### src/rtl/mem_port_arbiter_if.sv
// Fetch, data and memory-side request/grant/valid bundle for the port arbiter.
// The arbiter takes the master view; the environment around it takes slave.
interface mem_port_arbiter_if;
  logic        instr_req;
  logic [31:0] instr_adr;
  logic        instr_gnt;
  logic        instr_r_valid;
  logic [31:0] instr_read;

  logic        data_req;
  logic [31:0] data_adr;
  logic        data_write_enable;
  logic [31:0] data_write;
  logic        data_gnt;
  logic        data_r_valid;
  logic [31:0] data_read;

  logic        mem_req;
  logic [31:0] mem_adr;
  logic        mem_we;
  logic [31:0] mem_wdata;
  logic        mem_gnt;
  logic        mem_r_valid;
  logic [31:0] mem_read;

  modport master (
    input  instr_req, instr_adr,
    output instr_gnt, instr_r_valid, instr_read,
    input  data_req, data_adr, data_write_enable, data_write,
    output data_gnt, data_r_valid, data_read,
    output mem_req, mem_adr, mem_we, mem_wdata,
    input  mem_gnt, mem_r_valid, mem_read
  );

  modport slave (
    output instr_req, instr_adr,
    input  instr_gnt, instr_r_valid, instr_read,
    output data_req, data_adr, data_write_enable, data_write,
    input  data_gnt, data_r_valid, data_read,
    input  mem_req, mem_adr, mem_we, mem_wdata,
    output mem_gnt, mem_r_valid, mem_read
  );
endinterface

### src/rtl/mem_port_arbiter.sv
// Shares one memory port between fetch and data requesters.
// An in-order ID FIFO steers each response back to its issuer.
module mem_port_arbiter #(
  parameter int unsigned MAX_OUTSTANDING = 2,
  parameter int unsigned STARVE_LIMIT    = 4
) (
  input  logic               clk,
  input  logic               res,
  mem_port_arbiter_if.master bus,
  output logic [2:0]         outstanding,
  output logic               resp_err
);

  typedef enum logic {ARB, HOLD} state_t;

  state_t      state;
  state_t      state_nxt;
  logic        owner;
  logic        winner;
  logic        sel;
  logic        mreq;
  logic        gnt;
  logic        full;
  logic        pop;
  logic        head;
  logic [3:0]  starve_cnt;
  logic [3:0]  fifo;
  logic [1:0]  wr_ptr;
  logic [1:0]  rd_ptr;
  logic [2:0]  count;

  assign full = (count == 3'(MAX_OUTSTANDING));

  always_comb begin
    winner = bus.data_req;
    if (bus.instr_req && bus.data_req &&
        starve_cnt == 4'(STARVE_LIMIT))
      winner = 1'b0;
  end

  always_ff @(posedge clk or negedge res) begin
    if (!res) begin
      state <= ARB;
      owner <= 1'b0;
    end else begin
      state <= state_nxt;
      if (state == ARB && state_nxt == HOLD)
        owner <= winner;
    end
  end

  always_comb begin
    state_nxt = state;
    unique case (state)
      ARB:  if (mreq && !bus.mem_gnt) state_nxt = HOLD;
      HOLD: if (bus.mem_gnt) state_nxt = ARB;
      default: state_nxt = ARB;
    endcase
  end

  // An un-granted request is never switched, even if a new one shows up.
  always_comb begin
    mreq = 1'b0;
    sel  = winner;
    unique case (state)
      ARB:  mreq = (bus.instr_req | bus.data_req) & ~full;
      HOLD: begin
        mreq = 1'b1;
        sel  = owner;
      end
      default: mreq = 1'b0;
    endcase
    mreq = mreq & res;
  end

  assign gnt  = mreq & bus.mem_gnt;
  assign head = fifo[rd_ptr];
  assign pop  = bus.mem_r_valid & (count != 3'd0) & res;

  assign bus.mem_req       = mreq;
  assign bus.mem_adr       = sel ? bus.data_adr : bus.instr_adr;
  assign bus.mem_we        = sel & bus.data_write_enable;
  assign bus.mem_wdata     = sel ? bus.data_write : 32'd0;
  assign bus.instr_gnt     = gnt & ~sel;
  assign bus.data_gnt      = gnt & sel;
  assign bus.instr_r_valid = pop & ~head;
  assign bus.data_r_valid  = pop & head;
  assign bus.instr_read    = bus.mem_read;
  assign bus.data_read     = bus.mem_read;
  assign outstanding       = count;

  always_ff @(posedge clk or negedge res) begin
    if (!res) begin
      fifo     <= '0;
      wr_ptr   <= '0;
      rd_ptr   <= '0;
      count    <= '0;
      resp_err <= 1'b0;
    end else begin
      if (gnt) begin
        fifo[wr_ptr] <= sel;
        wr_ptr       <= wr_ptr + 2'd1;
      end
      if (pop)
        rd_ptr <= rd_ptr + 2'd1;
      if (gnt && !pop)
        count <= count + 3'd1;
      else if (pop && !gnt)
        count <= count - 3'd1;
      if (bus.mem_r_valid && count == 3'd0)
        resp_err <= 1'b1;
    end
  end

  always_ff @(posedge clk or negedge res) begin
    if (!res)
      starve_cnt <= '0;
    else if (!bus.instr_req || bus.instr_gnt)
      starve_cnt <= '0;
    else if (bus.data_gnt && starve_cnt != 4'(STARVE_LIMIT))
      starve_cnt <= starve_cnt + 4'd1;
  end

endmodule

### src/flat_wrapper.sv
// flat-port wrapper written by rule: the top's interface ports become plain ports
module mem_port_arbiter_flat 
#(
  parameter int unsigned MAX_OUTSTANDING = 2,
  parameter int unsigned STARVE_LIMIT    = 4
)
  (clk, res, outstanding, resp_err, bus_instr_req, bus_instr_adr, bus_instr_gnt, bus_instr_r_valid, bus_instr_read, bus_data_req, bus_data_adr, bus_data_write_enable, bus_data_write, bus_data_gnt, bus_data_r_valid, bus_data_read, bus_mem_req, bus_mem_adr, bus_mem_we, bus_mem_wdata, bus_mem_gnt, bus_mem_r_valid, bus_mem_read);
  mem_port_arbiter_if bus_i ();
  input  logic clk;
  input  logic res;
  output logic [2:0] outstanding;
  output logic resp_err;
  input wire logic [$bits(bus_i.instr_req)-1:0] bus_instr_req;
  input wire logic [$bits(bus_i.instr_adr)-1:0] bus_instr_adr;
  output wire logic [$bits(bus_i.instr_gnt)-1:0] bus_instr_gnt;
  output wire logic [$bits(bus_i.instr_r_valid)-1:0] bus_instr_r_valid;
  output wire logic [$bits(bus_i.instr_read)-1:0] bus_instr_read;
  input wire logic [$bits(bus_i.data_req)-1:0] bus_data_req;
  input wire logic [$bits(bus_i.data_adr)-1:0] bus_data_adr;
  input wire logic [$bits(bus_i.data_write_enable)-1:0] bus_data_write_enable;
  input wire logic [$bits(bus_i.data_write)-1:0] bus_data_write;
  output wire logic [$bits(bus_i.data_gnt)-1:0] bus_data_gnt;
  output wire logic [$bits(bus_i.data_r_valid)-1:0] bus_data_r_valid;
  output wire logic [$bits(bus_i.data_read)-1:0] bus_data_read;
  output wire logic [$bits(bus_i.mem_req)-1:0] bus_mem_req;
  output wire logic [$bits(bus_i.mem_adr)-1:0] bus_mem_adr;
  output wire logic [$bits(bus_i.mem_we)-1:0] bus_mem_we;
  output wire logic [$bits(bus_i.mem_wdata)-1:0] bus_mem_wdata;
  input wire logic [$bits(bus_i.mem_gnt)-1:0] bus_mem_gnt;
  input wire logic [$bits(bus_i.mem_r_valid)-1:0] bus_mem_r_valid;
  input wire logic [$bits(bus_i.mem_read)-1:0] bus_mem_read;
  assign bus_i.instr_req = bus_instr_req;
  assign bus_i.instr_adr = bus_instr_adr;
  assign bus_instr_gnt = bus_i.instr_gnt;
  assign bus_instr_r_valid = bus_i.instr_r_valid;
  assign bus_instr_read = bus_i.instr_read;
  assign bus_i.data_req = bus_data_req;
  assign bus_i.data_adr = bus_data_adr;
  assign bus_i.data_write_enable = bus_data_write_enable;
  assign bus_i.data_write = bus_data_write;
  assign bus_data_gnt = bus_i.data_gnt;
  assign bus_data_r_valid = bus_i.data_r_valid;
  assign bus_data_read = bus_i.data_read;
  assign bus_mem_req = bus_i.mem_req;
  assign bus_mem_adr = bus_i.mem_adr;
  assign bus_mem_we = bus_i.mem_we;
  assign bus_mem_wdata = bus_i.mem_wdata;
  assign bus_i.mem_gnt = bus_mem_gnt;
  assign bus_i.mem_r_valid = bus_mem_r_valid;
  assign bus_i.mem_read = bus_mem_read;
  mem_port_arbiter #(.MAX_OUTSTANDING(MAX_OUTSTANDING), .STARVE_LIMIT(STARVE_LIMIT)) u_core (.clk(clk), .res(res), .bus(bus_i), .outstanding(outstanding), .resp_err(resp_err));
endmodule
### config.mk
export PLATFORM = ihp-sg13g2
export DESIGN_NAME = mem_port_arbiter_flat
export DESIGN_NICKNAME = d
export VERILOG_FILES = /design/src/rtl/mem_port_arbiter_if.sv /design/src/rtl/mem_port_arbiter.sv /design/src/flat_wrapper.sv
export SDC_FILE = /design/constraint.sdc
export NUM_CORES = 1
export LEC_CHECK = 0
export BUFFER_PORTS_ARGS = -buffer_cell sg13g2_buf_2
export CAP_MARGIN = 30
export CORE_AREA = 25 25 130 122
export DETAILED_ROUTE_END_ITERATION = 12
export DIE_AREA = 0 0 155 147
export GPL_ROUTABILITY_DRIVEN = 0
export PLACE_DENSITY = 0.91
export SYNTH_ARGS = -nofsm -noshare
export SYNTH_HDL_FRONTEND = slang
export SYNTH_SLANG_ARGS = --single-unit
### constraint.sdc
create_clock -name clk -period 1.2 [get_ports clk]
set_input_delay 0 -clock clk [delete_from_list [all_inputs] [get_ports clk]]
set_output_delay 0 -clock clk [all_outputs]
set_load 0.02 [all_outputs]
### ihp-sg13g2_excerpts/config.mk
# From ihp-sg13g2/config.mk (excerpt)
# A value set with ?= is a default, which the design's own settings replace.
export DONT_USE_CELLS += \
sg13g2_lgcp_1 \
sg13g2_sighold \
sg13g2_slgcp_1 \
sg13g2_dfrbp_2
export IO_PLACER_V ?= Metal2
export IO_PLACER_H ?= Metal3
export MIN_ROUTING_LAYER    ?= Metal2
export MAX_ROUTING_LAYER    ?= Metal5
### ihp-sg13g2_excerpts/tech.lef
# From ihp-sg13g2/lef/sg13g2_tech.lef (excerpt)
LAYER Metal2
  TYPE ROUTING ;
  DIRECTION VERTICAL ;
  PITCH 0.48 ;
  WIDTH 0.20 ;
END Metal2
LAYER Metal3
  TYPE ROUTING ;
  DIRECTION HORIZONTAL ;
  PITCH 0.42 ;
  WIDTH 0.20 ;
END Metal3
LAYER Metal4
  TYPE ROUTING ;
  DIRECTION VERTICAL ;
  PITCH 0.48 ;
  WIDTH 0.20 ;
END Metal4
LAYER Metal5
  TYPE ROUTING ;
  DIRECTION HORIZONTAL ;
  PITCH 0.42 ;
  WIDTH 0.20 ;
END Metal5
# From ihp-sg13g2/lef/sg13g2_stdcell.lef (excerpt)
SITE CoreSite
  CLASS CORE ;
  SIZE 0.48 BY 3.78 ;
END CoreSite
### ihp-sg13g2_excerpts/setRC.tcl
# From ihp-sg13g2/setRC.tcl (excerpt)
# Resistance in kohm and capacitance in pF, per um of wire. Final timing uses extracted values instead.
set_layer_rc -layer Metal2 -resistance 2.53519E-03 -capacitance 1.69121E-04
set_layer_rc -layer Metal3 -resistance 1.54329E-03 -capacitance 1.82832E-04
set_layer_rc -layer Metal4 -resistance 6.31424E-04 -capacitance 1.66454E-04
set_layer_rc -layer Metal5 -resistance 6.84051E-04 -capacitance 8.57431E-05
set_wire_rc -signal -resistance 2.07259E-03 -capacitance 1.73072E-04
set_wire_rc -clock -resistance 2.48603E-03 -capacitance 1.44812E-04
### ihp-sg13g2_excerpts/cells.lib
/* Parts of the Liberty data used for synthesis and timing (excerpt, values as in the source). It
   holds, for a selection of cell families, the type with the most instances after synthesis of run
   1. It also covers part of the worst setup path after synthesis of run 1. Delay tables are given
   for some arcs of that path, cut to the rows and columns near its slews and loads. Of an arc's
   conditions, only those that set its delay on the path are kept. Everything else is left out. */
/* ihp-sg13g2/lib/sg13g2_stdcell_typ_1p20V_25C.lib */
library (sg13g2_stdcell_typ_1p20V_25C) {
  delay_model : table_lookup;
  capacitive_load_unit (1,pf);
  leakage_power_unit : "1pW";
  time_unit : "1ns";
  voltage_unit : "1V";
  nom_temperature : 25;
  nom_voltage : 1.2;
  operating_conditions (sg13g2_stdcell_typ_1p20V_25C) {
    process : 1;
    temperature : 25;
    voltage : 1.2;
  }
  lu_table_template (TIMING_DELAY_7x7ds1) {
    variable_1 : input_net_transition;
    variable_2 : total_output_net_capacitance;
  }
  cell (sg13g2_a22oi_1) {
    area : 10.8486;
    pin (Y) {
      direction : "output";
      function : "!((A1*A2)+(B1*B2))";
      timing () {
        related_pin : "B2";
        timing_sense : negative_unate;
        timing_type : combinational;
        when : "(A1 * !A2)";
        cell_fall (TIMING_DELAY_7x7ds1) {
          index_1 ("0.0186, 0.0966");
          index_2 ("0.001, 0.0234");
          values ( \
            "0.0346027, 0.128508", \
            "0.0598503, 0.170419" \
          );
        }
      }
    }
    pin (A1) {
      direction : "input";
      capacitance : 0.00310361;
    }
    pin (A2) {
      direction : "input";
      capacitance : 0.00309569;
    }
    pin (B1) {
      direction : "input";
      capacitance : 0.00303787;
    }
    pin (B2) {
      direction : "input";
      capacitance : 0.00301539;
    }
  }
  cell (sg13g2_and2_1) {
    area : 9.072;
    cell_leakage_power : 137.61;
    pin (X) {
      direction : "output";
      function : "(A*B)";
    }
    pin (A) {
      direction : "input";
      capacitance : 0.00254256;
    }
    pin (B) {
      direction : "input";
      capacitance : 0.00253612;
    }
  }
  cell (sg13g2_buf_1) {
    area : 7.2576;
    cell_leakage_power : 110.317;
    pin (X) {
      direction : "output";
      function : "A";
    }
    pin (A) {
      direction : "input";
      capacitance : 0.00226339;
    }
  }
  cell (sg13g2_dfrbpq_1) {
    area : 48.9888;
    cell_leakage_power : 510.516;
    pin (Q) {
      direction : "output";
      function : "IQ";
      timing () {
        related_pin : "CLK";
        timing_sense : non_unate;
        timing_type : rising_edge;
        cell_rise (TIMING_DELAY_7x7ds1) {
          index_1 ("0.0186, 0.0966");
          index_2 ("0.0234, 0.039, 0.0648");
          values ( \
            "0.221556, 0.264872, 0.336742", \
            "0.259702, 0.303134, 0.374646" \
          );
        }
      }
    }
    pin (CLK) {
      direction : "input";
      capacitance : 0.00276968;
    }
    pin (D) {
      direction : "input";
      capacitance : 0.00141962;
    }
    pin (RESET_B) {
      direction : "input";
      capacitance : 0.00508666;
    }
    ff (IQ,IQN) {
      clear : "RESET_B'";
      clocked_on : "CLK";
      next_state : "D";
    }
  }
  cell (sg13g2_inv_2) {
    area : 7.2576;
    pin (Y) {
      direction : "output";
      function : "!(A)";
      timing () {
        related_pin : "A";
        timing_sense : negative_unate;
        timing_type : combinational;
        cell_fall (TIMING_DELAY_7x7ds1) {
          index_1 ("0.0966, 0.174");
          index_2 ("0.001, 0.0468");
          values ( \
            "0.0342181, 0.117249", \
            "0.0429622, 0.15119" \
          );
        }
      }
    }
    pin (A) {
      direction : "input";
      capacitance : 0.00567488;
    }
  }
  cell (sg13g2_mux2_1) {
    area : 18.144;
    cell_leakage_power : 246.339;
    pin (X) {
      direction : "output";
      function : "(!S*A0)+(S*A1)";
    }
    pin (A0) {
      direction : "input";
      capacitance : 0.00278055;
    }
    pin (A1) {
      direction : "input";
      capacitance : 0.00288461;
    }
    pin (S) {
      direction : "input";
      capacitance : 0.00505031;
    }
  }
  cell (sg13g2_nand2_2) {
    area : 10.8864;
    pin (Y) {
      direction : "output";
      function : "!(A*B)";
      timing () {
        related_pin : "B";
        timing_sense : negative_unate;
        timing_type : combinational;
        cell_rise (TIMING_DELAY_7x7ds1) {
          index_1 ("0.0186, 0.0966");
          index_2 ("0.001, 0.0468, 0.078");
          values ( \
            "0.0246127, 0.0903247, 0.133784", \
            "0.0487727, 0.133504, 0.17829" \
          );
        }
      }
    }
    pin (A) {
      direction : "input";
      capacitance : 0.00559162;
    }
    pin (B) {
      direction : "input";
      capacitance : 0.00571313;
    }
  }
  cell (sg13g2_nor2_1) {
    area : 7.2576;
    cell_leakage_power : 82.9235;
    pin (Y) {
      direction : "output";
      function : "!(A+B)";
    }
    pin (A) {
      direction : "input";
      capacitance : 0.00304068;
    }
    pin (B) {
      direction : "input";
      capacitance : 0.00291906;
    }
  }
  cell (sg13g2_nor2b_2) {
    area : 12.7008;
    pin (Y) {
      direction : "output";
      function : "!(A+!B_N)";
      timing () {
        related_pin : "B_N";
        timing_sense : positive_unate;
        timing_type : combinational;
        cell_rise (TIMING_DELAY_7x7ds1) {
          index_1 ("0.0186, 0.0966, 0.174");
          index_2 ("0.001, 0.0468, 0.078");
          values ( \
            "0.0785573, 0.213982, 0.30378", \
            "0.116584, 0.252127, 0.34221", \
            "0.14183, 0.278166, 0.368214" \
          );
        }
      }
    }
    pin (A) {
      direction : "input";
      capacitance : 0.00567165;
    }
    pin (B_N) {
      direction : "input";
      capacitance : 0.00268047;
    }
  }
  cell (sg13g2_o21ai_1) {
    area : 9.072;
    pin (Y) {
      direction : "output";
      function : "!((A1+A2)*B1)";
      timing () {
        related_pin : "A2";
        timing_sense : negative_unate;
        timing_type : combinational;
        cell_rise (TIMING_DELAY_7x7ds1) {
          index_1 ("0.0186, 0.0966");
          index_2 ("0.001, 0.0234");
          values ( \
            "0.0584838, 0.216364", \
            "0.0878974, 0.251992" \
          );
        }
      }
    }
    pin (A1) {
      direction : "input";
      capacitance : 0.00337155;
    }
    pin (A2) {
      direction : "input";
      capacitance : 0.0033406;
    }
    pin (B1) {
      direction : "input";
      capacitance : 0.00320963;
    }
  }
  cell (sg13g2_xnor2_1) {
    area : 14.5152;
    pin (Y) {
      direction : "output";
      function : "!(A^B)";
      timing () {
        related_pin : "B";
        timing_sense : positive_unate;
        timing_type : combinational;
        when : "A";
        cell_fall (TIMING_DELAY_7x7ds1) {
          index_1 ("0.0186, 0.0966");
          index_2 ("0.001, 0.0234");
          values ( \
            "0.0719399, 0.16319", \
            "0.103958, 0.197621" \
          );
        }
      }
    }
    pin (A) {
      direction : "input";
      capacitance : 0.00562179;
    }
    pin (B) {
      direction : "input";
      capacitance : 0.00508831;
    }
  }
}
* After elaboration in Yosys (flattened, before gate mapping)
Index checks and enable logic that the tools add are counted.
** Storage, ports and cells
- Register bits :: 18
- Logic and storage cells :: 69
- Output and inout port bits :: 138
- Input bits :: 135
** Cells by class
- Reductions and logical operators :: 18
- Muxes and demuxes :: 17
- $lt $le $gt $ge :: 3
- Eq/ne operators :: 3
- Bitwise gates (word level) :: 15
- $add $sub $neg :: 5
** Operators with widths (number)
- 2-to-1 mux 32 bit :: 2
- AND 1 bit :: 10
- logical AND 1 bit :: 9
- 2-to-1 mux 4 bit :: 2
- < comparator 2 x 3 -> 1 bit, second input constant :: 2
- 2-to-1 mux 1 bit :: 6
- 2-to-1 mux 3 bit :: 2
- adder 2 x 1 -> 2 bit, second input constant :: 2
- adder 4 x 1 -> 4 bit, second input constant :: 1
- bitwise mux 4 bit :: 1
- == test 4 x 3 -> 1 bit, second input constant :: 1
- zero test 1 bit :: 4
- != test 4 x 3 -> 1 bit, second input constant :: 1
- inverter 1 bit :: 4
- one-hot mux 1 bit (2 select lines) :: 2
- nonzero test 2 bit :: 2
- adder 3 x 1 -> 3 bit, second input constant :: 1
- == test 3 x 2 -> 1 bit, second input constant :: 1
- zero test 3 bit :: 1
- nonzero test 3 bit :: 1
- subtractor 3 x 1 -> 3 bit, second input constant :: 1
- binary-select mux 1 bit (select 2 bit) :: 1
- demux 1 bit (select 2 bit) :: 1
- greater-or-equal comparator 2 x 1 -> 1 bit, second input constant :: 1
- other kinds (2) :: 2

* Longest topological paths before layout
Gate-level depths: netlist of run 1.
- Depth in word-level cells :: 10
- Depth in mapped cells :: 7
- Mapped depth without buffers :: 7

* Worst setup path after synthesis of run 1
OpenSTA, ideal clock, no wires.
- Path kind :: register to register
- From :: register u_core.count[1] (netlist: u_core.outstanding[1])
- To :: register u_core.count[1] (netlist: u_core.outstanding[1])
- Clock period less this slack :: 1.086 ns
- Arrival time :: 0.960 ns
- Setup time :: 0.126 ns
- Required time :: 1.074 ns
- Stages on the path, launching flop included :: 8
- Slack :: 0.114 ns
- Buffers on the path :: 0
- Path through :: dfrbpq_1 -> nor2b_2 -> a21oi_1 -> o21ai_1 -> inv_2 -> nand2_2 -> a22oi_1 -> xnor2_1
** On the way
- Word-level cells in the longest chain between the ends :: 9
- Elaborated cells between the ends (all ways) :: 18
- Those cells by class :: 2 x add/sub; 1 x eq/ne; 3 x mux; 6 x bitwise; 6 x reduce/logical
** Ends and longest elaborated chain
- start: declaration :: line mem_port_arbiter.sv:30 : logic [2:0] count;
- start signal: assignment :: line mem_port_arbiter.sv:107 : count <= count + 3'd1;
- start signal: assignment :: line mem_port_arbiter.sv:109 : count <= count - 3'd1;
- == test 3 x 2 -> 1 bit (*) :: line mem_port_arbiter.sv:32 : assign full = (count == 3'(MAX_OUTSTANDING));
- inverter 1 bit (*) :: line mem_port_arbiter.sv:66 : ARB: mreq = (bus.instr_req | bus.data_req) & ~full;
- AND 1 bit (*) :: line mem_port_arbiter.sv:66
- one-hot mux 1 bit (2 select lines) (*) :: line mem_port_arbiter.sv:65 : unique case (state)
- AND 1 bit (*) :: line mem_port_arbiter.sv:73 : mreq = mreq & res;
- named net bus_mem_req :: line flat_wrapper.sv:25 : output wire logic [$bits(bus_i.mem_req)-1:0] bus_mem_req;
- AND 1 bit (*) :: line mem_port_arbiter.sv:76 : assign gnt = mreq & bus.mem_gnt;
- zero test 1 bit :: line mem_port_arbiter.sv:108 : else if (pop && !gnt)
- logical AND 1 bit :: line mem_port_arbiter.sv:108
- nonzero test 2 bit (no line)
The timed path passes the listed nets; every way through them passes the cells marked *. The select of a mux whose other input is x is not followed.
A chain may end at the register's enable or synchronous reset.

* Final worst setup path of run 1
- From :: register u_core.starve_cnt[3]
- To :: output bus_mem_wdata[16]
** On the way
- Word-level cells in the longest chain between the ends :: 5
** Ends and longest elaborated chain
- start: declaration :: line mem_port_arbiter.sv:26 : logic [3:0] starve_cnt;
- start signal: assignment :: line mem_port_arbiter.sv:121 : starve_cnt <= starve_cnt + 4'd1;
- == test 4 x 3 -> 1 bit :: line mem_port_arbiter.sv:37 : starve_cnt == 4'(STARVE_LIMIT))
- logical AND 1 bit :: line mem_port_arbiter.sv:36 : if (bus.instr_req && bus.data_req &&
- 2-to-1 mux 1 bit :: line mem_port_arbiter.sv:36
- 2-to-1 mux 1 bit :: line mem_port_arbiter.sv:65
- 2-to-1 mux 32 bit :: line mem_port_arbiter.sv:83 : assign bus.mem_wdata = sel ? bus.data_write : 32'd0;
- end: declaration :: line flat_wrapper.sv:28 : output wire logic [$bits(bus_i.mem_wdata)-1:0] bus_mem_wdata;
Every way passes these cells.

* Cells and area after synthesis of run 1, for the excerpt's cell types
** Cells by type
- buf_1 :: number 64, area 464.5 um2
- mux2_1 :: number 37, area 671.3 um2
- and2_1 :: number 37, area 335.7 um2
- dfrbpq_1 :: number 18, area 881.8 um2
- nor2_1 :: number 9, area 65.3 um2
- xnor2_1 :: number 7, area 101.6 um2
- a22oi_1 :: number 4, area 43.4 um2
- o21ai_1 :: number 4, area 36.3 um2
- nand2_2 :: number 2, area 21.8 um2
- inv_2 :: number 2, area 14.5 um2
- nor2b_2 :: number 1, area 12.7 um2
- types not in the excerpt (21) :: number 51, area 707.6 um2
- total :: number 236, area 3356.5 um2

* Slew, load and delay along the worst setup path after synthesis of run 1
OpenSTA, ideal clock, no wires.
** Start of the path
- Path kind :: register to register
- Clock arrival at the launching flip-flop :: 0.0000 ns
** Arcs
- dfrbpq_1 :: pins CLK to Q, transitions rise to rise, input transition 0.0000 ns, output load 0.0365 pF, cell delay 0.2489 ns, output arrival 0.2489 ns
- nor2b_2 :: pins B_N to Y, transitions rise to rise, input transition 0.1557 ns, output load 0.0060 pF, cell delay 0.1508 ns, output arrival 0.3997 ns
- a21oi_1 :: pins A2 to Y, transitions rise to fall, input transition 0.0588 ns, output load 0.0032 pF, cell delay 0.0681 ns, output arrival 0.4678 ns
- o21ai_1 :: pins A2 to Y, transitions fall to rise, input transition 0.0467 ns, output load 0.0114 pF, cell delay 0.1432 ns, output arrival 0.6110 ns
- inv_2 :: pins A to Y, transitions rise to fall, input transition 0.1490 ns, output load 0.0255 pF, cell delay 0.0936 ns, output arrival 0.7046 ns
- nand2_2 :: pins B to Y, transitions fall to rise, input transition 0.0674 ns, output load 0.0272 pF, cell delay 0.0842 ns, output arrival 0.7888 ns
- a22oi_1 :: pins B2 to Y, transitions rise to fall, input transition 0.0752 ns, output load 0.0051 pF, cell delay 0.0722 ns, output arrival 0.8610 ns
- xnor2_1 :: pins B to Y, transitions fall to fall, input transition 0.0812 ns, output load 0.0014 pF, cell delay 0.0994 ns, output arrival 0.9604 ns
** End of the path
- Arrival time :: 0.9604 ns
- Required time :: 1.0740 ns
- Slack :: 0.1136 ns

==> results of run 1 <==
-- report_power, final --
| part | switching [mW] | internal, mW | total [mW] |
|---|---|---|---|
| clock | 0.153 | 0.158 | 0.311 |
| combinational | 0.803 | 1.14 | 1.95 |
| sequential | 0.126 | 1.09 | 1.22 |
-- cell families (layout without fill, tap and decap cells) --
logic type | count (synthesis) | after routing | synth area share [%]
AO/OA/AOI/OAI | 15 | 15 | 4.43
multiplexers | 38 | 38 | 21.1
buffers and inverters | 83 | 225 | 24.2
AND/OR/NAND/NOR | 74 | 74 | 20.5
XOR/XNOR | 8 | 8 | 3.46
flip-flops | 18 | 18 | 26.3
-- per-layer routing --
metal   share of wire (%)  vias up  GRT usage, %
Metal4                4.7        0         0.620
Metal5                  0        -             0
Metal1                  -     1015             -
Metal2                 58      971          18.5
Metal3                 37       98          10.2
-- Yosys cell counts --
library cell and number:
buf_4 2, buf_8 3, inv_1 6, nand4_1 2, xor2_1 1, nand3_1 6, nor2b_2 1, o21ai_1 4
buf_1 64, buf_2 2, or3_2 1, or3_1 1, nor3_2 1, dfrbpq_1 18, mux4_1 1, nand2b_1 1
nor2b_1 2, nor2_2 1, nand2_2 2, xnor2_1 7, nand2_1 6, nor3_1 2, a21oi_1 6, nor2_1 9
a221oi_1 1, mux2_1 37, and2_1 37, inv_2 2, buf_16 4, nand3b_1 1, a22oi_1 4, nor4_2 1
-- final cells by class --
class                      instances  area (µm²)
clock inverter                     2        10.9
inverter                           8        49.0
clock buffer                       5        72.6
sequential                        18         885
fill                             515        4350
timing repair buffer             210        2790
multi-input combinational        135        1680
-- state kept, by name, summed over array words and instances (netlist names) --
name	count
u_core.fifo	4
u_core.starve_cnt	4
u_core.outstanding	3
u_core.rd_ptr	2
u_core.wr_ptr	2
u_core.owner	1
u_core.resp_err	1
u_core.state	1
-- worst max-delay path by stage --
stage	start	slack (ns)	endpoint	cells past startpoint
after floorplan	u_core.outstanding[1]	0.11	u_core.outstanding[1]	7
after global placement	u_core.starve_cnt[3]	0.05	bus_mem_wdata[9]	8
after CTS	u_core.starve_cnt[3]	-0.05	bus_mem_wdata[9]	8
after detailed placement	u_core.state	0.04	bus_mem_wdata[9]	8
after global routing	u_core.starve_cnt[3]	-0.12	bus_mem_wdata[6]	8
final	u_core.starve_cnt[3]	-0.05	bus_mem_wdata[16]	8
-- stage by stage --
step	std cells	utilization (%)	hold WS (ns)	setup TNS (ns)
after floorplan	236	-	0.0527	0
after detailed placement	361	44.8	0.000108	0
after global routing	378	55.8	0.000203	-5.14
final	378	55.8	0.0000225	-0.706
after global placement	361	44.8	0.000108	0
after CTS	375	51.6	0.000108	-1.60
-- placed cells by master (no fill, tap or decap), drive strengths merged --
cell type and count:
a21oi 6, a221oi 1, a22oi 4, and2 37, buf 213, dfrbpq 18
dlygate4sd3 2, inv 10, mux2 37, mux4 1, nand2 8, nand2b 1
nand3 6, nand3b 1, nand4 2, nor2 10, nor2b 3, nor3 3
nor4 1, o21ai 4, or3 2, xnor2 7, xor2 1
-- worst max-delay path: cells and delay by family (launching register included) --
family / cells / cell delay, ns
buffers and inverters: 4 / 0.39
AND/OR/NAND/NOR: 3 / 0.34
flip-flops: 1 / 0.18
AO/OA/AOI/OAI: 1 / 0.15
-- repair_timing --
item / in CTS / in global routing
setup buffers: 5 / 3
hold buffers: 2 / 0
endpoints found under the hold margin: 2 / 0
gates resized for setup: 51 / 36
endpoints found under the setup margin: 63 / 73
gates cloned: 0 / 0
pin swaps: 14 / 16
==> results_dict.tcl, run 1 <==
set metrics [dict create \
    synth_warnings 1 \
    worst_pin_slew_ns 0.228 \
    dr_wl_metal3_um 5080 \
    p_per_area_mw_per_mm2 633 \
    grt_pass1_wl_um 17200 \
    finalCritPeriodShare_pct 104 \
    drcViolationCount 0 \
    pre_cts_slack_ns 0.0369 \
    numPortBuffers 176 \
    seq_area_frac_synth_pct 26.3 \
    clock_skew_ns 0.00338 \
    grt_pass1_vias 2110 \
    cp-start-kind "register" \
    cap_viol_max_count 0 \
    htree_levels 2 \
    p_total_mw 3.48 \
    die-area_mm2 0.0228 \
    path_class "register to primary output" \
    wl_metal4_um 645 \
    taps 0 \
    r2r_start "u_core.starve_cnt[3]" \
    cp-end-kind "primary output" \
    p_leak_nw 340 \
    max_stage_delay_ns 0.18 \
    cts_tree "built" \
    core-area_mm2 0.00984 \
    antenna_cells 0 \
    finalSetupViolCount 51 \
    yosysTopAreaCellShare_pct 26.3 \
    start_util_pct 34.1 \
    placed_area_mm2 0.00441 \
    fp.dieH_um 147 \
    violations "setup timing" \
    nets 513 \
    yosys.cell_types.count 32 \
    grt.overflow.total 0 \
    synth_cells 236 \
    cp_common_cell "buf_8" \
    wirelength_um 13600 \
    clkLatencyLatePin_ns 0.19 \
    syn_nets 371 \
    post_synth.cell_area_avg_um2 14.2 \
    relSlewSlack_pct 90.9 \
    worst_ep_required_time_ns 1.20 \
    synthesis.area_mm2 0.00336 \
    hp-start "bus_mem_read[26]" \
    dr.pass1.iters 4 \
    cpMaxStageDelayCell "dfrbpq_1" \
    cp_max_fo 8 \
    syn_to_final_growth_pct 63.7 \
    ir_drop_uv 8830 \
    wire_per_inst_um 36.1 \
    synth.ff_latch_count 18 \
    io-pin-count 273 \
    netlist_top_cells_area "dfrbpq_1 26%, mux2_1 20%, buf_1 14%" \
    status "finished with violations" \
    r2r_setup_slack_ns 0.06 \
    post-dp-hpwl_um 10700 \
    rows 25 \
    r2r-end "u_core.starve_cnt[1]" \
    finalMaxSlewViolations 0 \
    drtIter0Drc 100 \
    gr-usage-all-layers_pct 7.06 \
    arrival_ns 1.25 \
    die_x_um 155 \
    drive_above_1_share_pct 57.4 \
    wl_metal2_um 7920 \
    drv_fanout 0 \
    worst_r2r_path_depth 8 \
    min_path_type "input pin to primary output" \
    fin_area_mm2 0.00549 \
    finalHoldViolCount 0 \
    yosysTopAreaCell "dfrbpq_1" \
    ant_nets 0 \
    whs_path_depth 0 \
    rsz0062_at_grt "yes" \
    crit_chain "nand2b_2 -> nor4_2 -> o21ai_1 -> buf_8 -> buf_8 -> buf_8 -> and2_1 -> buf_8" \
    vias_per_cell 5.51 \
    min_period_ns 1.25 \
    fmax_mhz 800 \
    grt_max_degree 9 \
    clk_path_buf_depth 2 \
    timing.final.ws_setup_ns -0.0493 \
    antenna_found_initial 0 \
    min_to "bus_data_read[26]" \
    clk_pin_slew_ns 0.04 \
    numClockSinks 18 \
    root_buffer "buf_4" \
    vias 2084 \
    numCtsBuffers 5 \
]
No activity file was read; power rests on OpenSTA's default activity.
==> run 2, diff against run 1 <==
- HOLD_SLACK_MARGIN: unset -> 0.02
- MAX_ROUTING_LAYER: unset -> Metal4
==> run 2 against run 1 <==
Against the previous run:
- the run still ends with setup timing unresolved
- global-route usage is 5.0 points higher
- critical path depth stayed put
- largest power group unchanged
- clock power is 2% lower
- via count is 8.1% higher
- highest routed layer unchanged
==> results_dict.tcl, run 2 (synthesis gave the netlist of run 1 again) <==
set metrics [dict create \
    status "finished with violations" \
    violations "setup timing" \
    worst_r2r_path_depth 9 \
    dp.cells 361 \
    drtIter0Drc 140 \
    io-pin-count 273 \
    dr_wl_metal3_um 6340 \
    final_common_cell "buf_2" \
    rsz0062_at_grt "yes" \
    grt_pass1_vias 2359 \
    relSlewSlack_pct 90.8 \
    path_class "register to primary output" \
    root_buffer "buf_4" \
    die-area_mm2 0.0228 \
    drcViolationCount 0 \
    post-dp-hpwl_um 10700 \
    cp_max_fo 8 \
    ir_drop_uv 5130 \
    clock_skew_ns 0.00239 \
    cap_viol_max_count 0 \
    gr-usage-all-layers_pct 12.1 \
    grt_max_degree 9 \
    htree_levels 2 \
    clkLatencyLatePin_ns 0.19 \
    arrival_ns 1.28 \
    hp-start "bus_data_req" \
    p_per_area_mw_per_mm2 599 \
    dr.pass1.iters 4 \
    max_stage_delay_ns 0.19 \
    post-route-util_pct 61.8 \
    antenna_cells 0 \
    r2r-end "u_core.starve_cnt[2]" \
    rows 25 \
    fin_area_mm2 0.00609 \
    cp-end-kind "primary output" \
    wirelength_um 16500 \
    pre_cts_slack_ns 0.0369 \
    core-area_mm2 0.00984 \
    whs_path_depth 3 \
    grt_pass1_wl_um 20900 \
    cts_tree "built" \
    cp-start-kind "register" \
    finalMaxSlewViolations 0 \
    grt.overflow.total 0 \
    worst_ep_required_time_ns 1.20 \
    clk_path_buf_depth 2 \
    timing.final.ws_setup_ns -0.0832 \
    vias_per_cell 5.43 \
    numPortBuffers 176 \
    clk_pin_slew_ns 0.04 \
    final_cell_mix "134 x buf_2, 56 x buf_8, 37 x mux2_1, 37 x dlygate4sd3_1, 32 x and2_1" \
    syn_to_final_growth_pct 81.3 \
    hold_slack_ns 0.0928 \
    fin_cells 415 \
    min_path_type "input pin to register" \
    cpMaxStageDelayCell "dfrbpq_2" \
    wl_metal2_um 9310 \
    finalHoldViolCount 0 \
    worst_pin_slew_ns 0.230 \
    p_leak_nw 320 \
    min_to "u_core.owner" \
    r2r_setup_slack_ns -0.02 \
    p_total_mw 3.64 \
    drv_fanout 0 \
    drive_above_1_share_pct 53.0 \
    fp.dieH_um 147 \
    finalSetupViolCount 66 \
    vias 2252 \
    placed_area_mm2 0.00441 \
    start_util_pct 34.1 \
    cp_common_cell "buf_8" \
    wl_metal4_um 862 \
    finalCritPeriodShare_pct 107 \
    taps 0 \
    nets 550 \
    r2r_start "u_core.starve_cnt[3]" \
    tns_ns -3.32 \
    numClockSinks 18 \
    wire_per_inst_um 39.8 \
    numCtsBuffers 5 \
    min_period_ns 1.28 \
    crit_chain "nand2b_1 -> nor4_2 -> o21ai_1 -> buf_8 -> buf_8 -> buf_8 -> and2_1 -> buf_8" \
    ant_nets 0 \
    die_x_um 155 \
    antenna_found_initial 0 \
    fmax_mhz 779 \
]
==> run 2: power by group <==
group / switching (mW) / internal [mW] / total [mW]
Sequential: 0.130 / 1.09 / 1.22
Combinational: 0.898 / 1.22 / 2.11
Clock: 0.146 / 0.158 / 0.304
==> run 2: layout make-up <==
type,count,area (µm²)
fill,458,3760
timing repair buffer,247,3380
multi-input combinational,135,1680
sequential,18,887
clock buffer,5,72.6
inverter,8,49.0
clock inverter,2,10.9
==> run 2: worst max-delay path by stage <==
stage | start | to | slack [ns]
final | u_core.starve_cnt[3] | bus_mem_wdata[12] | -0.08
after global routing | u_core.starve_cnt[3] | bus_mem_wdata[12] | -0.18
after CTS | u_core.starve_cnt[3] | bus_mem_wdata[9] | -0.05
after detailed placement | u_core.state | bus_mem_wdata[9] | 0.04
after global placement | u_core.starve_cnt[3] | bus_mem_wdata[9] | 0.05
after floorplan | u_core.outstanding[1] | u_core.outstanding[1] | 0.11
==> run 2: what timing repair did <==
item,in CTS,in global routing
setup buffers,5,5
endpoints found under the hold margin,71,0
pin swaps,14,15
endpoints found under the setup margin,63,75
resized for setup,51,38
hold buffers,37,0
==> run 2: critical path: cells and delay by family (launching register included) <==
family                 cells  cell delay, ns
AO/OA/AOI/OAI              1            0.17
buffers and inverters      4            0.40
flip-flops                 1            0.19
AND/OR/NAND/NOR            3            0.34
==> run 2: metal layers <==
layer / track usage, % / share of wire [%]
Metal2: 22.7 / 56
Metal3: 12.8 / 38
Metal4: 0.620 / 5.2
Metal5: - / 0
==> run 3, diff against run 2 <==
- clock period: 1.2 -> 1.3 ns (I/O delays scaled with it)
==> run 3 against run 2 <==
Against the previous run:
- the run now ends clean
- critical path type is now input pin to primary output
- sequential cell count stayed put
- die area unchanged
- via count shrank 0.67%
- largest cell class unchanged
- count of clock-buffer cells in the layout stayed put
- core utilization down 6.0 points
- final cell count is 0.48% lower
- sequential power is 7% lower
- clock skew increased by 0.0016 ns
==> results_dict.tcl, run 3 (synthesis gave the netlist of run 1 again) <==
set metrics [dict create \
    status "completed" \
    drv_fanout 0 \
    htree_levels 2 \
    grt_pass1_wl_um 20100 \
    dr.pass1.iters 4 \
    fin_cells 413 \
    numPortBuffers 176 \
    cp-end-kind "primary output" \
    pre_cts_slack_ns 0.130 \
    cp_max_fo 7 \
    clk_path_buf_depth 2 \
    dp.cells 358 \
    cp-start-kind "input pin" \
    cpMaxStageDelayCell "dlygate4sd3_1" \
    ant_nets 0 \
    finalHoldViolCount 0 \
    ir_drop_uv 5560 \
    numClockSinks 18 \
    syn_to_final_growth_pct 63.8 \
    fillCellCount 540 \
    start_util_pct 34.1 \
    die-area_mm2 0.0228 \
    clock_skew_ns 0.00397 \
    fin_area_mm2 0.00550 \
    fp.dieH_um 147 \
    nets 548 \
    final_cell_mix "166 x buf_2, 37 x mux2_1, 35 x and2_1, 35 x dlygate4sd3_1, 22 x buf_8" \
    gr-usage-all-layers_pct 11.6 \
    placed_area_mm2 0.00436 \
    relSlewSlack_pct 91.1 \
    die_x_um 155 \
    dr_wl_metal3_um 6200 \
    finalMaxSlewViolations 0 \
    cts_tree "built" \
    timing.final.ws_setup_ns 0.0421 \
    p_leak_nw 329 \
    rows 25 \
    drcViolationCount 0 \
    p_per_area_mw_per_mm2 553 \
    min_path_type "input pin to register" \
    finalSetupViolCount 0 \
    grt.overflow.total 0 \
    clk_pin_slew_ns 0.04 \
    antenna_found_initial 0 \
    wl_metal4_um 485 \
    final_common_cell "buf_2" \
    post-dp-hpwl_um 10700 \
    wire_per_inst_um 36.8 \
    vias_per_cell 5.42 \
    vias 2237 \
    wirelength_um 15200 \
    max_stage_delay_ns 0.43 \
    antenna_cells 0 \
    worst_ep_required_time_ns 1.30 \
    core-area_mm2 0.00984 \
    drtIter0Drc 98 \
    path_class "input pin to primary output" \
    grt_max_degree 9 \
    finalCritPeriodShare_pct 96.8 \
    min_period_ns 1.26 \
    cap_viol_max_count 0 \
    register_area_um2 887 \
    wl_metal2_um 8500 \
    crit_chain "dlygate4sd3_1 -> inv_4 -> nor4_2 -> o21ai_1 -> buf_8 -> buf_4 -> mux2_1 -> buf_2" \
    grt_pass1_vias 2327 \
    worst_pin_slew_ns 0.222 \
    drive_above_1_share_pct 50.8 \
    fmax_mhz 795 \
    io-pin-count 273 \
    taps 0 \
    clkLatencyLatePin_ns 0.19 \
    numCtsBuffers 5 \
    multi_input_area_mm2 0.00167 \
    tns_ns 0 \
    arrival_ns 1.26 \
    root_buffer "buf_4" \
    rsz0062_at_grt "yes" \
]
==> run 3: cell types whose count changed in the layout (fill, tap and decap cells not counted), sizes merged <==
cell | previous run | this run
dlygate4sd3 | 37 | 35
==> run 3: path summary, 6_finish.rpt <==
path | start | cells after the start | slack, ns | to
worst max-delay path | bus_instr_req | 8 | 0.04 | bus_mem_adr[13]
worst min-delay path | bus_data_req | 3 | 0.09 | u_core.owner
worst max register to register | u_core.starve_cnt[3] | 13 | 0.10 | u_core.starve_cnt[0]
max in group asynchronous | res | 3 | 0.81 | u_core.state
worst min register to register | u_core.resp_err | 2 | 0.29 | u_core.resp_err
min in group asynchronous | res | 2 | 0.20 | u_core.outstanding[0]
==> run 3: layout make-up <==
class	count	share of cell area, %
sequential	18	16.1
timing repair buffer	245	51.1
clock inverter	2	0.198
inverter	8	0.924
multi-input combinational	135	30.3
clock buffer	5	1.32
==> run 3: stage by stage <==
step | total power [mW] | util [%] | hold slack [ns]
2_1_floorplan | 2.12 | - | 0.0527
5_1_grt | 3.19 | 55.9 | 0.0912
3_3_place_gp | 2.37 | 44.3 | 0.000108
6_report | 3.04 | 55.9 | 0.0932
3_5_place_dp | 2.41 | 44.3 | 0.000108
4_1_cts | 2.96 | 54.2 | 0.0890
==> run 3: power breakdown <==
group	total (mW)	switching, mW	internal, mW
Combinational	1.64	0.744	0.892
Sequential	1.13	0.121	1.01
Clock	0.274	0.128	0.146
==> run 3: worst max-delay path, delay by kind of cell <==
family | cells | cell delay [ns]
muxes | 1 | 0.15
buffers and inverters | 5 | 0.83
and+or+nand+nor | 1 | 0.14
AOI/OAI and AO/OA | 1 | 0.14
==> run 3: timing repair <==
action	in CTS	in global routing
hold buffers	35	0
setup buffers	15	2
pin swaps	2	5
hold endpoints to repair	68	0
endpoints found under the setup margin	46	66
resized for setup	28	19
==> run 3: per-layer routing <==
layer / vias up / part of all wire [%] / global-route usage, %
Metal1: 1079 / - / -
Metal3: 74 / 41 / 12.6
Metal2: 1084 / 56 / 21.5
Metal5: - / 0 / -
Metal4: 0 / 3.2 / 0.520
